File: src/rtl/muldiv_alu.sv
// Single-cycle ALU plus an optional one-bit-per-cycle multiply/divide unit behind a valid/ready handshake.
// Define ALU_MULDIV_EN to build the iterative mul/div datapath; otherwise ops 16-23 are reported illegal.
`ifndef XLEN
`define XLEN 32
`endif

module muldiv_alu #(
    parameter int N = `XLEN
) (
    input  logic         clk,
    input  logic         rst_n,
    input  logic         in_valid,
    output logic         in_ready,
    input  logic [N-1:0] a,
    input  logic [N-1:0] b,
    input  logic [4:0]   op,
    input  logic         flush,
    output logic         out_valid,
    input  logic         out_ready,
    output logic [N-1:0] result,
    output logic         illegal
);

    localparam logic [4:0] OP_ADD    = 5'd0;
    localparam logic [4:0] OP_SUB    = 5'd1;
    localparam logic [4:0] OP_AND    = 5'd2;
    localparam logic [4:0] OP_OR     = 5'd3;
    localparam logic [4:0] OP_XOR    = 5'd4;
    localparam logic [4:0] OP_EQ     = 5'd5;
    localparam logic [4:0] OP_NE     = 5'd6;
    localparam logic [4:0] OP_SLT    = 5'd7;
    localparam logic [4:0] OP_SLTU   = 5'd8;
    localparam logic [4:0] OP_SGE    = 5'd9;
    localparam logic [4:0] OP_SGEU   = 5'd10;

    typedef enum logic [1:0] {
        IDLE,
        BUSY,
        DONE
    } state_t;

    state_t       state_q, state_d;
    logic [N-1:0] result_q, result_d;
    logic         illegal_q, illegal_d;
    logic [N-1:0] alu_res;
    logic         alu_op;
    logic         accept;

    assign in_ready  = (state_q == IDLE) && !flush;
    assign accept    = in_valid && in_ready;
    assign out_valid = (state_q == DONE);
    assign result    = result_q;
    assign illegal   = illegal_q;

    always_comb begin
        alu_res = '0;
        alu_op  = 1'b1;
        case (op)
            OP_ADD:  alu_res = a + b;
            OP_SUB:  alu_res = a - b;
            OP_AND:  alu_res = a & b;
            OP_OR:   alu_res = a | b;
            OP_XOR:  alu_res = a ^ b;
            OP_EQ:   alu_res = {{(N-1){1'b0}}, a == b};
            OP_NE:   alu_res = {{(N-1){1'b0}}, a != b};
            OP_SLT:  alu_res = {{(N-1){1'b0}}, $signed(a) < $signed(b)};
            OP_SLTU: alu_res = {{(N-1){1'b0}}, a < b};
            OP_SGE:  alu_res = {{(N-1){1'b0}}, $signed(a) >= $signed(b)};
            OP_SGEU: alu_res = {{(N-1){1'b0}}, a >= b};
            default: alu_op  = 1'b0;
        endcase
    end

`ifdef ALU_MULDIV_EN
    localparam logic [4:0] OP_MULH   = 5'd17;
    localparam logic [4:0] OP_MULHSU = 5'd18;
    localparam logic [4:0] OP_DIV    = 5'd20;
    localparam logic [4:0] OP_REM    = 5'd22;
    localparam int         CW        = $clog2(N);

    logic [2:0]     mop_q, mop_d;
    logic [N-1:0]   m_q, m_d;
    logic [2*N-1:0] p_q, p_d;
    logic [CW-1:0]  cnt_q, cnt_d;
    logic           neg_q, neg_d;
    logic [N-1:0]   a_q, a_d;
    logic           bz_q, bz_d;

    logic           md_op, a_sgn, b_sgn, a_neg, b_neg;
    logic [N-1:0]   a_mag, b_mag;
    logic [N:0]     add_sum, sh;
    logic [N+1:0]   diff;
    logic           fit;
    logic [2*N-1:0] p_step, prod;
    logic [N-1:0]   dsel, md_res;

    // Operands are reduced to magnitudes at accept; the sign is re-applied once at the end.
    always_comb begin
        md_op = (op[4:3] == 2'b10);
        a_sgn = (op == OP_MULH) || (op == OP_MULHSU) || (op == OP_DIV) || (op == OP_REM);
        b_sgn = (op == OP_MULH) || (op == OP_DIV) || (op == OP_REM);
        a_neg = a_sgn && a[N-1];
        b_neg = b_sgn && b[N-1];
        a_mag = a_neg ? -a : a;
        b_mag = b_neg ? -b : b;
    end

    // p_q holds {acc, multiplier} for multiply and {remainder, quotient} for divide.
    always_comb begin
        add_sum = {1'b0, p_q[2*N-1:N]} + (p_q[0] ? {1'b0, m_q} : '0);
        sh      = {p_q[2*N-1:N], p_q[N-1]};
        diff    = {1'b0, sh} - {2'b00, m_q};
        fit     = !diff[N+1];
        if (mop_q[2]) p_step = {fit ? diff[N-1:0] : sh[N-1:0], p_q[N-2:0], fit};
        else          p_step = {add_sum, p_q[N-1:1]};
        prod = neg_q ? -p_step : p_step;
        dsel = mop_q[1] ? p_step[2*N-1:N] : p_step[N-1:0];
        if (!mop_q[2])  md_res = (mop_q[1:0] == 2'b00) ? prod[N-1:0] : prod[2*N-1:N];
        else if (bz_q)  md_res = mop_q[1] ? a_q : '1;
        else            md_res = neg_q ? -dsel : dsel;
    end
`endif

    always_comb begin
        state_d   = state_q;
        result_d  = result_q;
        illegal_d = illegal_q;
`ifdef ALU_MULDIV_EN
        mop_d = mop_q;
        m_d   = m_q;
        p_d   = p_q;
        cnt_d = cnt_q;
        neg_d = neg_q;
        a_d   = a_q;
        bz_d  = bz_q;
`endif
        if (flush) begin
            state_d = IDLE;
        end else begin
            case (state_q)
                IDLE: begin
                    if (accept) begin
                        if (alu_op) begin
                            state_d   = DONE;
                            result_d  = alu_res;
                            illegal_d = 1'b0;
                        end
`ifdef ALU_MULDIV_EN
                        else if (md_op) begin
                            state_d   = BUSY;
                            illegal_d = 1'b0;
                            mop_d     = op[2:0];
                            cnt_d     = '0;
                            a_d       = a;
                            bz_d      = (b == '0);
                            if (op[2]) begin
                                m_d   = b_mag;
                                p_d   = {{N{1'b0}}, a_mag};
                                neg_d = op[1] ? a_neg : (a_neg ^ b_neg);
                            end else begin
                                m_d   = a_mag;
                                p_d   = {{N{1'b0}}, b_mag};
                                neg_d = a_neg ^ b_neg;
                            end
                        end
`endif
                        else begin
                            state_d   = DONE;
                            result_d  = '0;
                            illegal_d = 1'b1;
                        end
                    end
                end
                BUSY: begin
`ifdef ALU_MULDIV_EN
                    p_d   = p_step;
                    cnt_d = cnt_q + 1'b1;
                    if (cnt_q == CW'(N-1)) begin
                        state_d  = DONE;
                        result_d = md_res;
                    end
`else
                    state_d = IDLE;
`endif
                end
                DONE: begin
                    if (out_ready) state_d = IDLE;
                end
                default: state_d = IDLE;
            endcase
        end
    end

    always_ff @(posedge clk) begin
        if (!rst_n) begin
            state_q   <= IDLE;
            result_q  <= '0;
            illegal_q <= 1'b0;
`ifdef ALU_MULDIV_EN
            mop_q <= '0;
            m_q   <= '0;
            p_q   <= '0;
            cnt_q <= '0;
            neg_q <= 1'b0;
            a_q   <= '0;
            bz_q  <= 1'b0;
`endif
        end else begin
            state_q   <= state_d;
            result_q  <= result_d;
            illegal_q <= illegal_d;
`ifdef ALU_MULDIV_EN
            mop_q <= mop_d;
            m_q   <= m_d;
            p_q   <= p_d;
            cnt_q <= cnt_d;
            neg_q <= neg_d;
            a_q   <= a_d;
            bz_q  <= bz_d;
`endif
        end
    end

endmodule
File: config.mk
export PLATFORM = ihp-sg13g2
export DESIGN_NAME = muldiv_alu
export DESIGN_NICKNAME = d
export VERILOG_FILES = /design/src/rtl/muldiv_alu.sv
export SDC_FILE = /design/constraint.sdc
export NUM_CORES = 1
export LEC_CHECK = 0
export ABC_AREA = 1
export BUFFER_PORTS_ARGS = -buffer_cell sg13g2_buf_4
export CAP_MARGIN = 5
export CELL_PAD_IN_SITES_DETAIL_PLACEMENT = 0
export CELL_PAD_IN_SITES_GLOBAL_PLACEMENT = 2
export CORE_UTILIZATION = 30
export CTS_BUF_LIST = sg13g2_buf_2 sg13g2_buf_4 sg13g2_buf_8
export DETAILED_ROUTE_END_ITERATION = 6
export PLACE_DENSITY = 0.88
export SETUP_SLACK_MARGIN = 0.15
export SLEW_MARGIN = 20
export SYNTH_ARGS = -nofsm -noshare
export SYNTH_HDL_FRONTEND = slang
export SYNTH_SLANG_ARGS = --single-unit
export TNS_END_PERCENT = 50
File: constraint.sdc
create_clock -name clk -period 1.98 [get_ports clk]
set_input_delay 0.198 -clock clk [delete_from_list [all_inputs] [get_ports clk]]
set_output_delay 0.198 -clock clk [all_outputs]
set_load 0.01 [all_outputs]
==> impl_results.md, run 1 <==
* Peak supply drop at roughly 0.0041 V
* Std cell rows at 44
* Final min period at between 2000 and 2500 ps
* Setup ws final at -143 ps
* Pre-CTS setup slack at -292 ps
* Gp weighted congestion at between 0.5 and 0.6
* Layout Nets at between 1,000 and 1,500
* CTS Hold Bufs at 0
* CP Data Required Time at a little over 2000 ps
* Dpl hpwl at 21,500 um
* Fmax at 0.471 GHz
* Sequential-to-total area share from yosys stat at between 10% and 20%
* Max Cap Viol at 0
* Detailed-router iteration count before antenna repair at 4
* CTS Root Cell: buf_8
* Most common cell after layout, fill and taps aside: buf_1
* Final wirelength at around 27,000 um
* # setup viols final at 15
* GRT busiest layer: Metal2
* Nature of the critical path endpoint: register
* DR iter-0 viols at roughly 400
* Fin Clk Skew at 5.10 ps
* Final hold violations at 0
* Most frequent cells in the layout: buf_1, inv_1, buf_4
* Hold Path Class: in2reg
* DIE AREA at approximately 0.042 mm2
* Status: finished with violations
* Final Max Slew Viols at 0
* Crit Path Max Fanout at 3
* Initial Util at a little over 30%
* Pin count of the biggest net entering global routing at 9
* Yosys reg bits at 34
* CP most frequent cell: buf_1
* Critical path's top delay family: buffers and inverters
* Remaining Overflow, GRT at 0
* Cells after DPL at between 1,000 and 1,500
* WP data arrival at around 2200 ps
* Synth cell types at 32
* Total track usage at under 10%
* H-Tree Depth at 3
* WL/cell at 23.0 um
* I/O pin total at 109
* Via count at about 6,400
* Number of global-route vias before repair at around 6,500
* Horiz. Die Dim at a little over 200 um
* # DRC at 0
* Tap cell count at 0
* # clock sinks at 34
* Worst slew pin tran at approximately 290 ps
* Critical path type: in2reg
* CP Launch Type: input pin
* Initial antenna violation count at 0
* Area delta synth->final at 41.0%
* GR Util Metal3 at 14.3%
* RSZ-0062 raised after global routing: true
* Pwr Density at between 150 and 200 mW/mm2
* Crit share post-route at 107%
* Synth Flop Type: dfrbpq_1
* IO Port Bufs at 108
* Core ar. at between 0.02 and 0.03 mm2
* Buf/Inv on CP at 17
* # diodes at 0
* Avg Vias per Cell at 5.50
* Syn Area/Cell at about 10 um2
* Metal4 Usage GRT at 0%
* Die Ht at 205 um
* Worst-Skew Late Latency at 180 ps
* Num CTS Buffers at 9
* Failing checks: negative setup slack
* Clock slew at reported path FFs at ~30 ps
* Share of cells above drive strength 1 at between 20% and 30%
* Slowest cell on crit path: a221oi_1
* CTS tree: built
* Relative slew slack at between 80 and 90%
* First-pass GRT wire length at ~41,000 um
* Yosys warns at 1
* Max-fanout violation count at 0
* Worst stage delay on the critical path at ~170 ps
* Post-Syn Instances at approximately 840
* Leak Pwr at ~1000 nW
* Post-Syn Area at roughly 0.0087 mm2
* Fin cells at between 1,000 and 1,500
* Metal2 Use GR at 20.6%
* Clock Tree Buf Depth at 2
* DRT antenna net count at 0
==> flip-flops by register name (all words and copies together) (netlist names) <==
register and count:
illegal 1, result 32, state_q 1
==> where the power goes <==
part | internal, W | switching, W | total (W)
Clock | 0.000343 | 0.000244 | 0.000588
Sequential | 0.000980 | 0.0000152 | 0.000995
Combinational | 0.000380 | 0.000461 | 0.000841
==> timing repair <==
| item | CTS | global route |
|---|---|---|
| gates resized for setup | 14 | 35 |
| gates cloned | 0 | 0 |
| setup buffers | 56 | 12 |
| pin swaps | 12 | 28 |
| setup endpoints to repair | 15 | 21 |
==> metal layers <==
metal / wire [um] / vias to the layer above
Metal5: 0 / -
Metal4: 1030 / 0
Metal2: 13600 / 2843
Metal3: 12400 / 161
Metal1: - / 3444
==> Yosys cell counts (16+ instances only) <==
master / count / area share, %
inv_1: 105 / 6.6
nor2_1: 105 / 8.8
o21ai_1: 104 / 11
nand2_1: 101 / 8.4
a21oi_1: 98 / 10
nand2_2: 49 / 6.1
nand3_1: 45 / 4.7
dfrbpq_1: 34 / 19
nand2b_1: 25 / 2.6
nor3_1: 21 / 2.2
buf_1: 19 / 1.6
xnor2_1: 19 / 3.2
a221oi_1: 16 / 2.7
==> per-stage QoR <==
| stage | power (W) | cell area [um2] | hold slack (ps) | TNS [ps] | utilization [%] |
|---|---|---|---|---|---|
| floorplan | 0.00143 | 8950 | 257 | 0 | - |
| global placement | 0.00175 | 11300 | 297 | -3120 | 40.0 |
| detailed placement | 0.00175 | 11300 | 328 | -3500 | 40.0 |
| CTS | 0.00240 | 12000 | 130 | -199 | 42.6 |
| global route | 0.00257 | 12200 | 129 | -3660 | 43.5 |
| finish | 0.00242 | 12200 | 155 | -1060 | 43.5 |
==> worst reg2reg max path, delay by kind of cell (launching register included) <==
kind,cells,stage delay (ps)
DFF,1,190
and+or+nand+nor,4,320
buffers and inverters,2,410
AOI/OAI and AO/OA,2,290
==> cell type report <==
class | instances | area (um2)
inverters | 117 | 689
flip-flops and latches | 34 | 1670
multi-input cells | 660 | 6220
fillers | 1934 | 15900
clock buffers | 9 | 212
repair buffers | 313 | 3180
clock inverters | 6 | 32.7
tie cells | 34 | 247
==> cell families after synthesis <==
family / after synthesis / synth area share (%)
XOR/XNOR: 20 / 3.34
flip-flops: 34 / 19.2
other: 1 / 0.0835
buffers and inverters: 142 / 10.8
AO/OA/AOI/OAI: 244 / 27.5
AND/OR/NAND/NOR: 396 / 39.2
==> worst paths after layout <==
kind              depth (start not counted)  slack (ps)          to       start
setup reg to reg                          8         630  result[25]  state_q[1]
setup / recovery                         31        -140   result[6]        b[0]
hold / removal                            2         150  state_q[1]       flush
hold reg to reg                           2         330   result[4]   result[4]
Note: power is estimated with default switching activity, not from simulation.
==> inputs of run 2 (changes only) <==
==> constraint.sdc (replaced) <==
create_clock -name clk -period 1.98 [get_ports clk]
set_input_delay 0.099 -clock clk [delete_from_list [all_inputs] [get_ports clk]]
set_output_delay 0.099 -clock clk [all_outputs]
set_load 0.01 [all_outputs]
==> run 2 against run 1 <==
- the run still ends with negative setup slack unresolved
- hold slack got worse by 100 ps
- worst setup slack better by 52 ps
- final area up 3.7%
- die area stayed put
- non-clock buffer count grew 52
- total power rose by 1.5%
- critical endpoint unchanged
- largest power group unchanged
==> impl_results.md, run 2 (synthesized netlist as in run 1, its figures left out) <==
* Total track usage at a little under 9%
* Detailed-router iteration count before antenna repair at 6
* FF-to-FF setup slack at ~610 ps
* # clock sinks at 34
* Core ar. at roughly 0.028 mm2
* Slowest cell on crit path: a221oi_1
* Status: finished with violations
* Final min period at between 2000 and 2500 ps
* Reg2reg path depth at 8
* Critical path's top delay family: buffers and inverters
* H-Tree Depth at 3
* Fmax at 0.483 GHz
* Worst slew pin tran at between 300 and 400 ps
* Initial Util at 30.8%
* Fin cells at about 1,200
* Layout Nets at roughly 1,300
* Leak Pwr at about 1000 nW
* # setup viols final at 7
* Hold Crit Start: flush
* # diodes at 0
* DIE AREA at roughly 0.042 mm2
* WL/cell at between 20 and 25 um
* Setup crit start: b[0]
* Fin Clk Skew at about 3.2 ps
* Worst Setup EP: result[6]
* CTS tree: built
* Filler Cell Count at around 1,900
* Crit. path cell count at 31
* Gp weighted congestion at ~0.5
* Number of global-route vias before repair at 6,640
* First-pass GRT wire length at about 42,000 um
* DRT antenna net count at 0
* I/O pin total at ~110
* Worst stage delay on the critical path at ~150 ps
* Worst-Skew Late Latency at 180 ps
* Num CTS Buffers at 9
* CP Launch Type: input pin
* DR iter-0 viols at roughly 420
* Peak supply drop at approximately 0.0034 V
* R2R Path End: result[0]
* Critical path type: in2reg
* Setup TNS at -312 ps
* Std cell rows at 44
* # DRC at 0
* Clock slew at reported path FFs at around 30 ps
* Remaining Overflow, GRT at 0
* RR Startpoint: state_q[1]
* Tap cell count at 0
* Dpl hpwl at 21,500 um
* Clock Tree Buf Depth at 2
* CP most frequent cell: nand2_2
* Max-fanout violation count at 0
* Nature of the critical path endpoint: register
* Crit share post-route at 105%
* Share of cells above drive strength 1 at a little over a fifth
* Pin count of the biggest net entering global routing at 9
* Most common cell after layout, fill and taps aside: buf_1
* Most frequent cells in the layout: buf_1, inv_1, o21ai_1
* Pwr Density at around 190 mW/mm2
* Final wirelength at 27,500 um
* WP data arrival at 2130 ps
* Initial antenna violation count at 0
* Max reg flops at 32
* Relative slew slack at between 80% and 90%
* Avg Vias per Cell at between 5 and 6
* Buf/Inv on CP at 17
* Max Cap Viol at 0
* Crit Path Max Fanout at 3
* Via count at 6,689
* Area delta synth->final at 46.2%
* Die Ht at a little over 200 um
* Final Max Slew Viols at 0
* IO Port Bufs at 108
* Final hold violations at 0
* CTS Root Cell: buf_8
* Setup ws final at -90.5 ps
* CP Data Required Time at a little over 2000 ps
* RSZ-0062 raised after global routing: true
* Hold Path Class: in2reg
* Horiz. Die Dim at around 200 um
* Failing checks: negative setup slack
* Cells after DPL at 1,085
run 2: what timing repair did:
action / 4_1_cts / 5_1_grt
hold buffers: 0 / 0
pin swaps: 9 / 42
setup buffers: 116 / 9
gates resized for setup: 18 / 41
endpoints found under the setup margin: 14 / 24
run 2: final cells by class:
| cell class | count | area (um2) | share of cell area [%] |
|---|---|---|---|
| Multi-Input combinational cell | 660 | 6250 | 49.2 |
| Clock buffer | 9 | 212 | 1.67 |
| Clock inverter | 6 | 32.7 | 0.257 |
| Tie cell | 34 | 247 | 1.94 |
| Sequential cell | 34 | 1670 | 13.1 |
| Inverter | 117 | 689 | 5.43 |
| Timing Repair Buffer | 365 | 3600 | 28.3 |
run 2: metal layers:
layer / vias to the layer above / global-route usage (%) / routed length (um)
Metal3: 173 / 14.8 / 12800
Metal4: 2 / 0.285 / 1090
Metal1: 3559 / - / -
Metal5: - / 0 / 9
Metal2: 2955 / 20.2 / 13600
run 2: worst min-delay path by stage:
| stage | end | slack, ps | depth (start not counted) |
|---|---|---|---|
| floorplan | state_q[1] | 160 | 1 |
| global placement | state_q[1] | 240 | 2 |
| CTS | state_q[1] | 30 | 2 |
| global route | state_q[1] | 30 | 2 |
| finish | state_q[1] | 50 | 2 |
| detailed placement | state_q[1] | 240 | 2 |
run 2: report_power, final:
| part | switching (W) | internal (W) | total [W] |
|---|---|---|---|
| registers | 0.0000153 | 0.000979 | 0.000995 |
| logic | 0.000474 | 0.000401 | 0.000875 |
| clock network | 0.000247 | 0.000343 | 0.000591 |
run 2: metrics by stage:
step / hold WS (ps) / util (%) / power [W] / worst slack (ps) / instance area, um2
after detailed placement: 240 / 39.8 / 0.00174 / -177 / 11200
after floorplan: 158 / - / 0.00143 / 121 / 8950
after global placement: 241 / 39.8 / 0.00174 / -149 / 11200
after global routing: 29.9 / 45.1 / 0.00261 / -211 / 12700
final: 52.8 / 45.1 / 0.00246 / -90.5 / 12700
after CTS: 34.4 / 44.3 / 0.00243 / 82.4 / 12500
==> inputs of run 3 (changes only) <==
--- a/config.mk
+++ b/config.mk
@@ -13,4 +13,5 @@
 export CORE_UTILIZATION = 30
 export CTS_BUF_LIST = sg13g2_buf_2 sg13g2_buf_4 sg13g2_buf_8
+export CTS_CLUSTER_DIAMETER = 60
 export DETAILED_ROUTE_END_ITERATION = 6
 export PLACE_DENSITY = 0.88
==> constraint.sdc (replaced) <==
create_clock -name clk -period 1.98 [get_ports clk]
set_input_delay 0.297 -clock clk [delete_from_list [all_inputs] [get_ports clk]]
set_output_delay 0.297 -clock clk [all_outputs]
set_load 0.01 [all_outputs]
==> run 3 against run 2 <==
- sequential cell count stayed put
- non-clock buffer count rose by 16
- via count grew 1.4%
- global-route usage increased by 0.25 points
- hold slack improved by 200 ps
- the flow still finishes with violations (negative setup slack)
- maximum frequency decreased by 15%
==> impl_results.md, run 3 (synthesized netlist as in run 1, its figures left out) <==
* Status: finished with violations
* Failing checks: negative setup slack
* Top Layer Used: Metal5
* Worst-Skew Late Latency at about 180 ps
* Fmax at 0.412 GHz
* Metal4 WL at roughly 1700 um
* Via count at around 6,800
* First-pass GRT wire length at ~43,000 um
* # setup viols final at 24
* Dpl hpwl at between 20,000 and 25,000 um
* Final Util at roughly 45%
* Std cell rows at 44
* Area delta synth->final at 47.2%
* Crit. path cell count at 31
* RR Startpoint: state_q[1]
* Crit Path Max Fanout at 4
* I/O pin total at 109
* Final wirelength at roughly 28,000 um
* Pin count of the biggest net entering global routing at 9
* Relative slew slack at between 80% and 90%
* Final min period at 2430 ps
* Worst Setup EP: result[4]
* Crit share post-route at 123%
* Most common cell after layout, fill and taps aside: buf_1
* Setup TNS at -5850 ps
* CTS tree: built
* Filler Cell Count at between 1,500 and 2,000
* Internal power at 0.00174 W
* Clock Tree Buf Depth at 2
* H-Tree Depth at 3
* Clock slew at reported path FFs at about 30 ps
* Initial Util at between 30 and 40%
* Pwr Density at slightly below 200 mW/mm2
* Total track usage at roughly 8.9%
* Setup ws final at -448 ps
* Setup crit start: a[1]
* Pre-CTS setup slack at -438 ps
* Worst slew pin tran at 271 ps
* Final Max Slew Viols at 0
* DIE AREA at about 0.042 mm2
* Remaining Overflow, GRT at 0
* Part of the power in registers at between 30% and 40%
* WL/cell at roughly 23 um
* WL Metal2 at roughly 13,000 um
* Max Cap Viol at 0
* Share of cells above drive strength 1 at 21.3%
* DRT antenna net count at 0
* Peak supply drop at about 0.0041 V
* Die Ht at 205 um
* Wire length on Metal3 at 13,000 um
* # DRC at 0
* Max reg flops at 32
* WP data arrival at 2480 ps
* Logic pwr share at 36.3%
* Max-fanout violation count at 0
* Avg Vias per Cell at between 5 and 6
* Core ar. at 0.0282 mm2
* CP Launch Type: input pin
* Hold Path Class: in2reg
* FF-to-FF setup slack at 630 ps
* Clk pwr share at about a quarter
* Slowest cell on crit path: o21ai_1
* Num CTS Buffers at 9
* CP Data Required Time at 2030 ps
* Gp weighted congestion at 0.510
* Number of global-route vias before repair at between 6,000 and 7,000
* Switch Pwr at about 0.00076 W
* Tap cell count at 0
* CTS Root Cell: buf_8
* R2R Path End: result[25]
* Most frequent cells in the layout: buf_1, buf_4, inv_1
* DR iter-0 viols at between 400 and 500
* Buf/Inv on CP at 21
* Critical path's top delay family: buffers and inverters
* Critical path type: in2reg
* Layout Nets at between 1,000 and 1,500
* CP most frequent cell: buf_1
* Worst stage delay on the critical path at roughly 150 ps
* Reg2reg path depth at 8
* # diodes at 0
* IO Port Bufs at 108
* RSZ-0062 raised after global routing: true
* Horiz. Die Dim at ~200 um
* Sw frac at a little under a third
* Leak Pwr at around 1000 nW
* Initial antenna violation count at 0
* Detailed-router iteration count before antenna repair at 4
* Nature of the critical path endpoint: register
* # clock sinks at 34
* Pwr Total at about 0.0025 W
* Final hold violations at 0
* Fin Clk Skew at ~5.0 ps
[run 3: cell count changes in the layout (fill, tap and decap cells not counted), sizes merged]
cell,change
buf,+16
[run 3: worst min path at each step]
stage / start / to / slack, ps / cells past startpoint
after floorplan: result[4] / result[4] / 310 / 2
after global placement: result[4] / result[4] / 300 / 2
after detailed placement: result[4] / result[4] / 300 / 2
after CTS: flush / state_q[1] / 230 / 2
after global routing: flush / state_q[1] / 230 / 2
final: flush / state_q[1] / 260 / 2
[run 3: area by class of cell]
type,count,area (um2),area share (%)
clock buffer,9,212,1.66
tie,34,247,1.93
inverter,117,691,5.41
multi-input combinational,660,6250,48.9
clock inverter,6,32.7,0.255
sequential,34,1670,13.0
timing repair buffer,381,3690,28.8
[run 3: timing repair]
action / CTS / global route
setup buffers: 103 / 7
pin swaps: 26 / 19
endpoints found under the hold margin: 0 / 0
hold buffers: 0 / 0
endpoints found under the setup margin: 18 / 28
gates resized for setup: 36 / 29
[run 3: per-layer routing]
metal   vias to the layer above  GRT usage, %
Metal3                      253          15.1
Metal5                        -             0
Metal4                        2         0.338
Metal1                     3586             -
Metal2                     2942          20.9
[run 3: per-stage QoR]
| stage | cell area (um2) | hold WS, ps | std cells |
|---|---|---|---|
| 6_report | 12800 | 256 | 1241 |
| 5_1_grt | 12800 | 229 | 1241 |
| 4_1_cts | 12700 | 234 | 1234 |
| 3_5_place_dp | 11500 | 302 | 1116 |
| 3_3_place_gp | 11500 | 296 | 1116 |
| 2_1_floorplan | 8950 | 306 | 870 |
[run 3: power groups by stage]
stage	clock [W]	combinational (W)	sequential [W]
after floorplan	0	0.000419	0.00101
after global placement	0	0.000758	0.00100
after detailed placement	0	0.000759	0.00100
after CTS	0.000612	0.000863	0.000996
after global routing	0.000647	0.00100	0.000998
final	0.000595	0.000907	0.000995
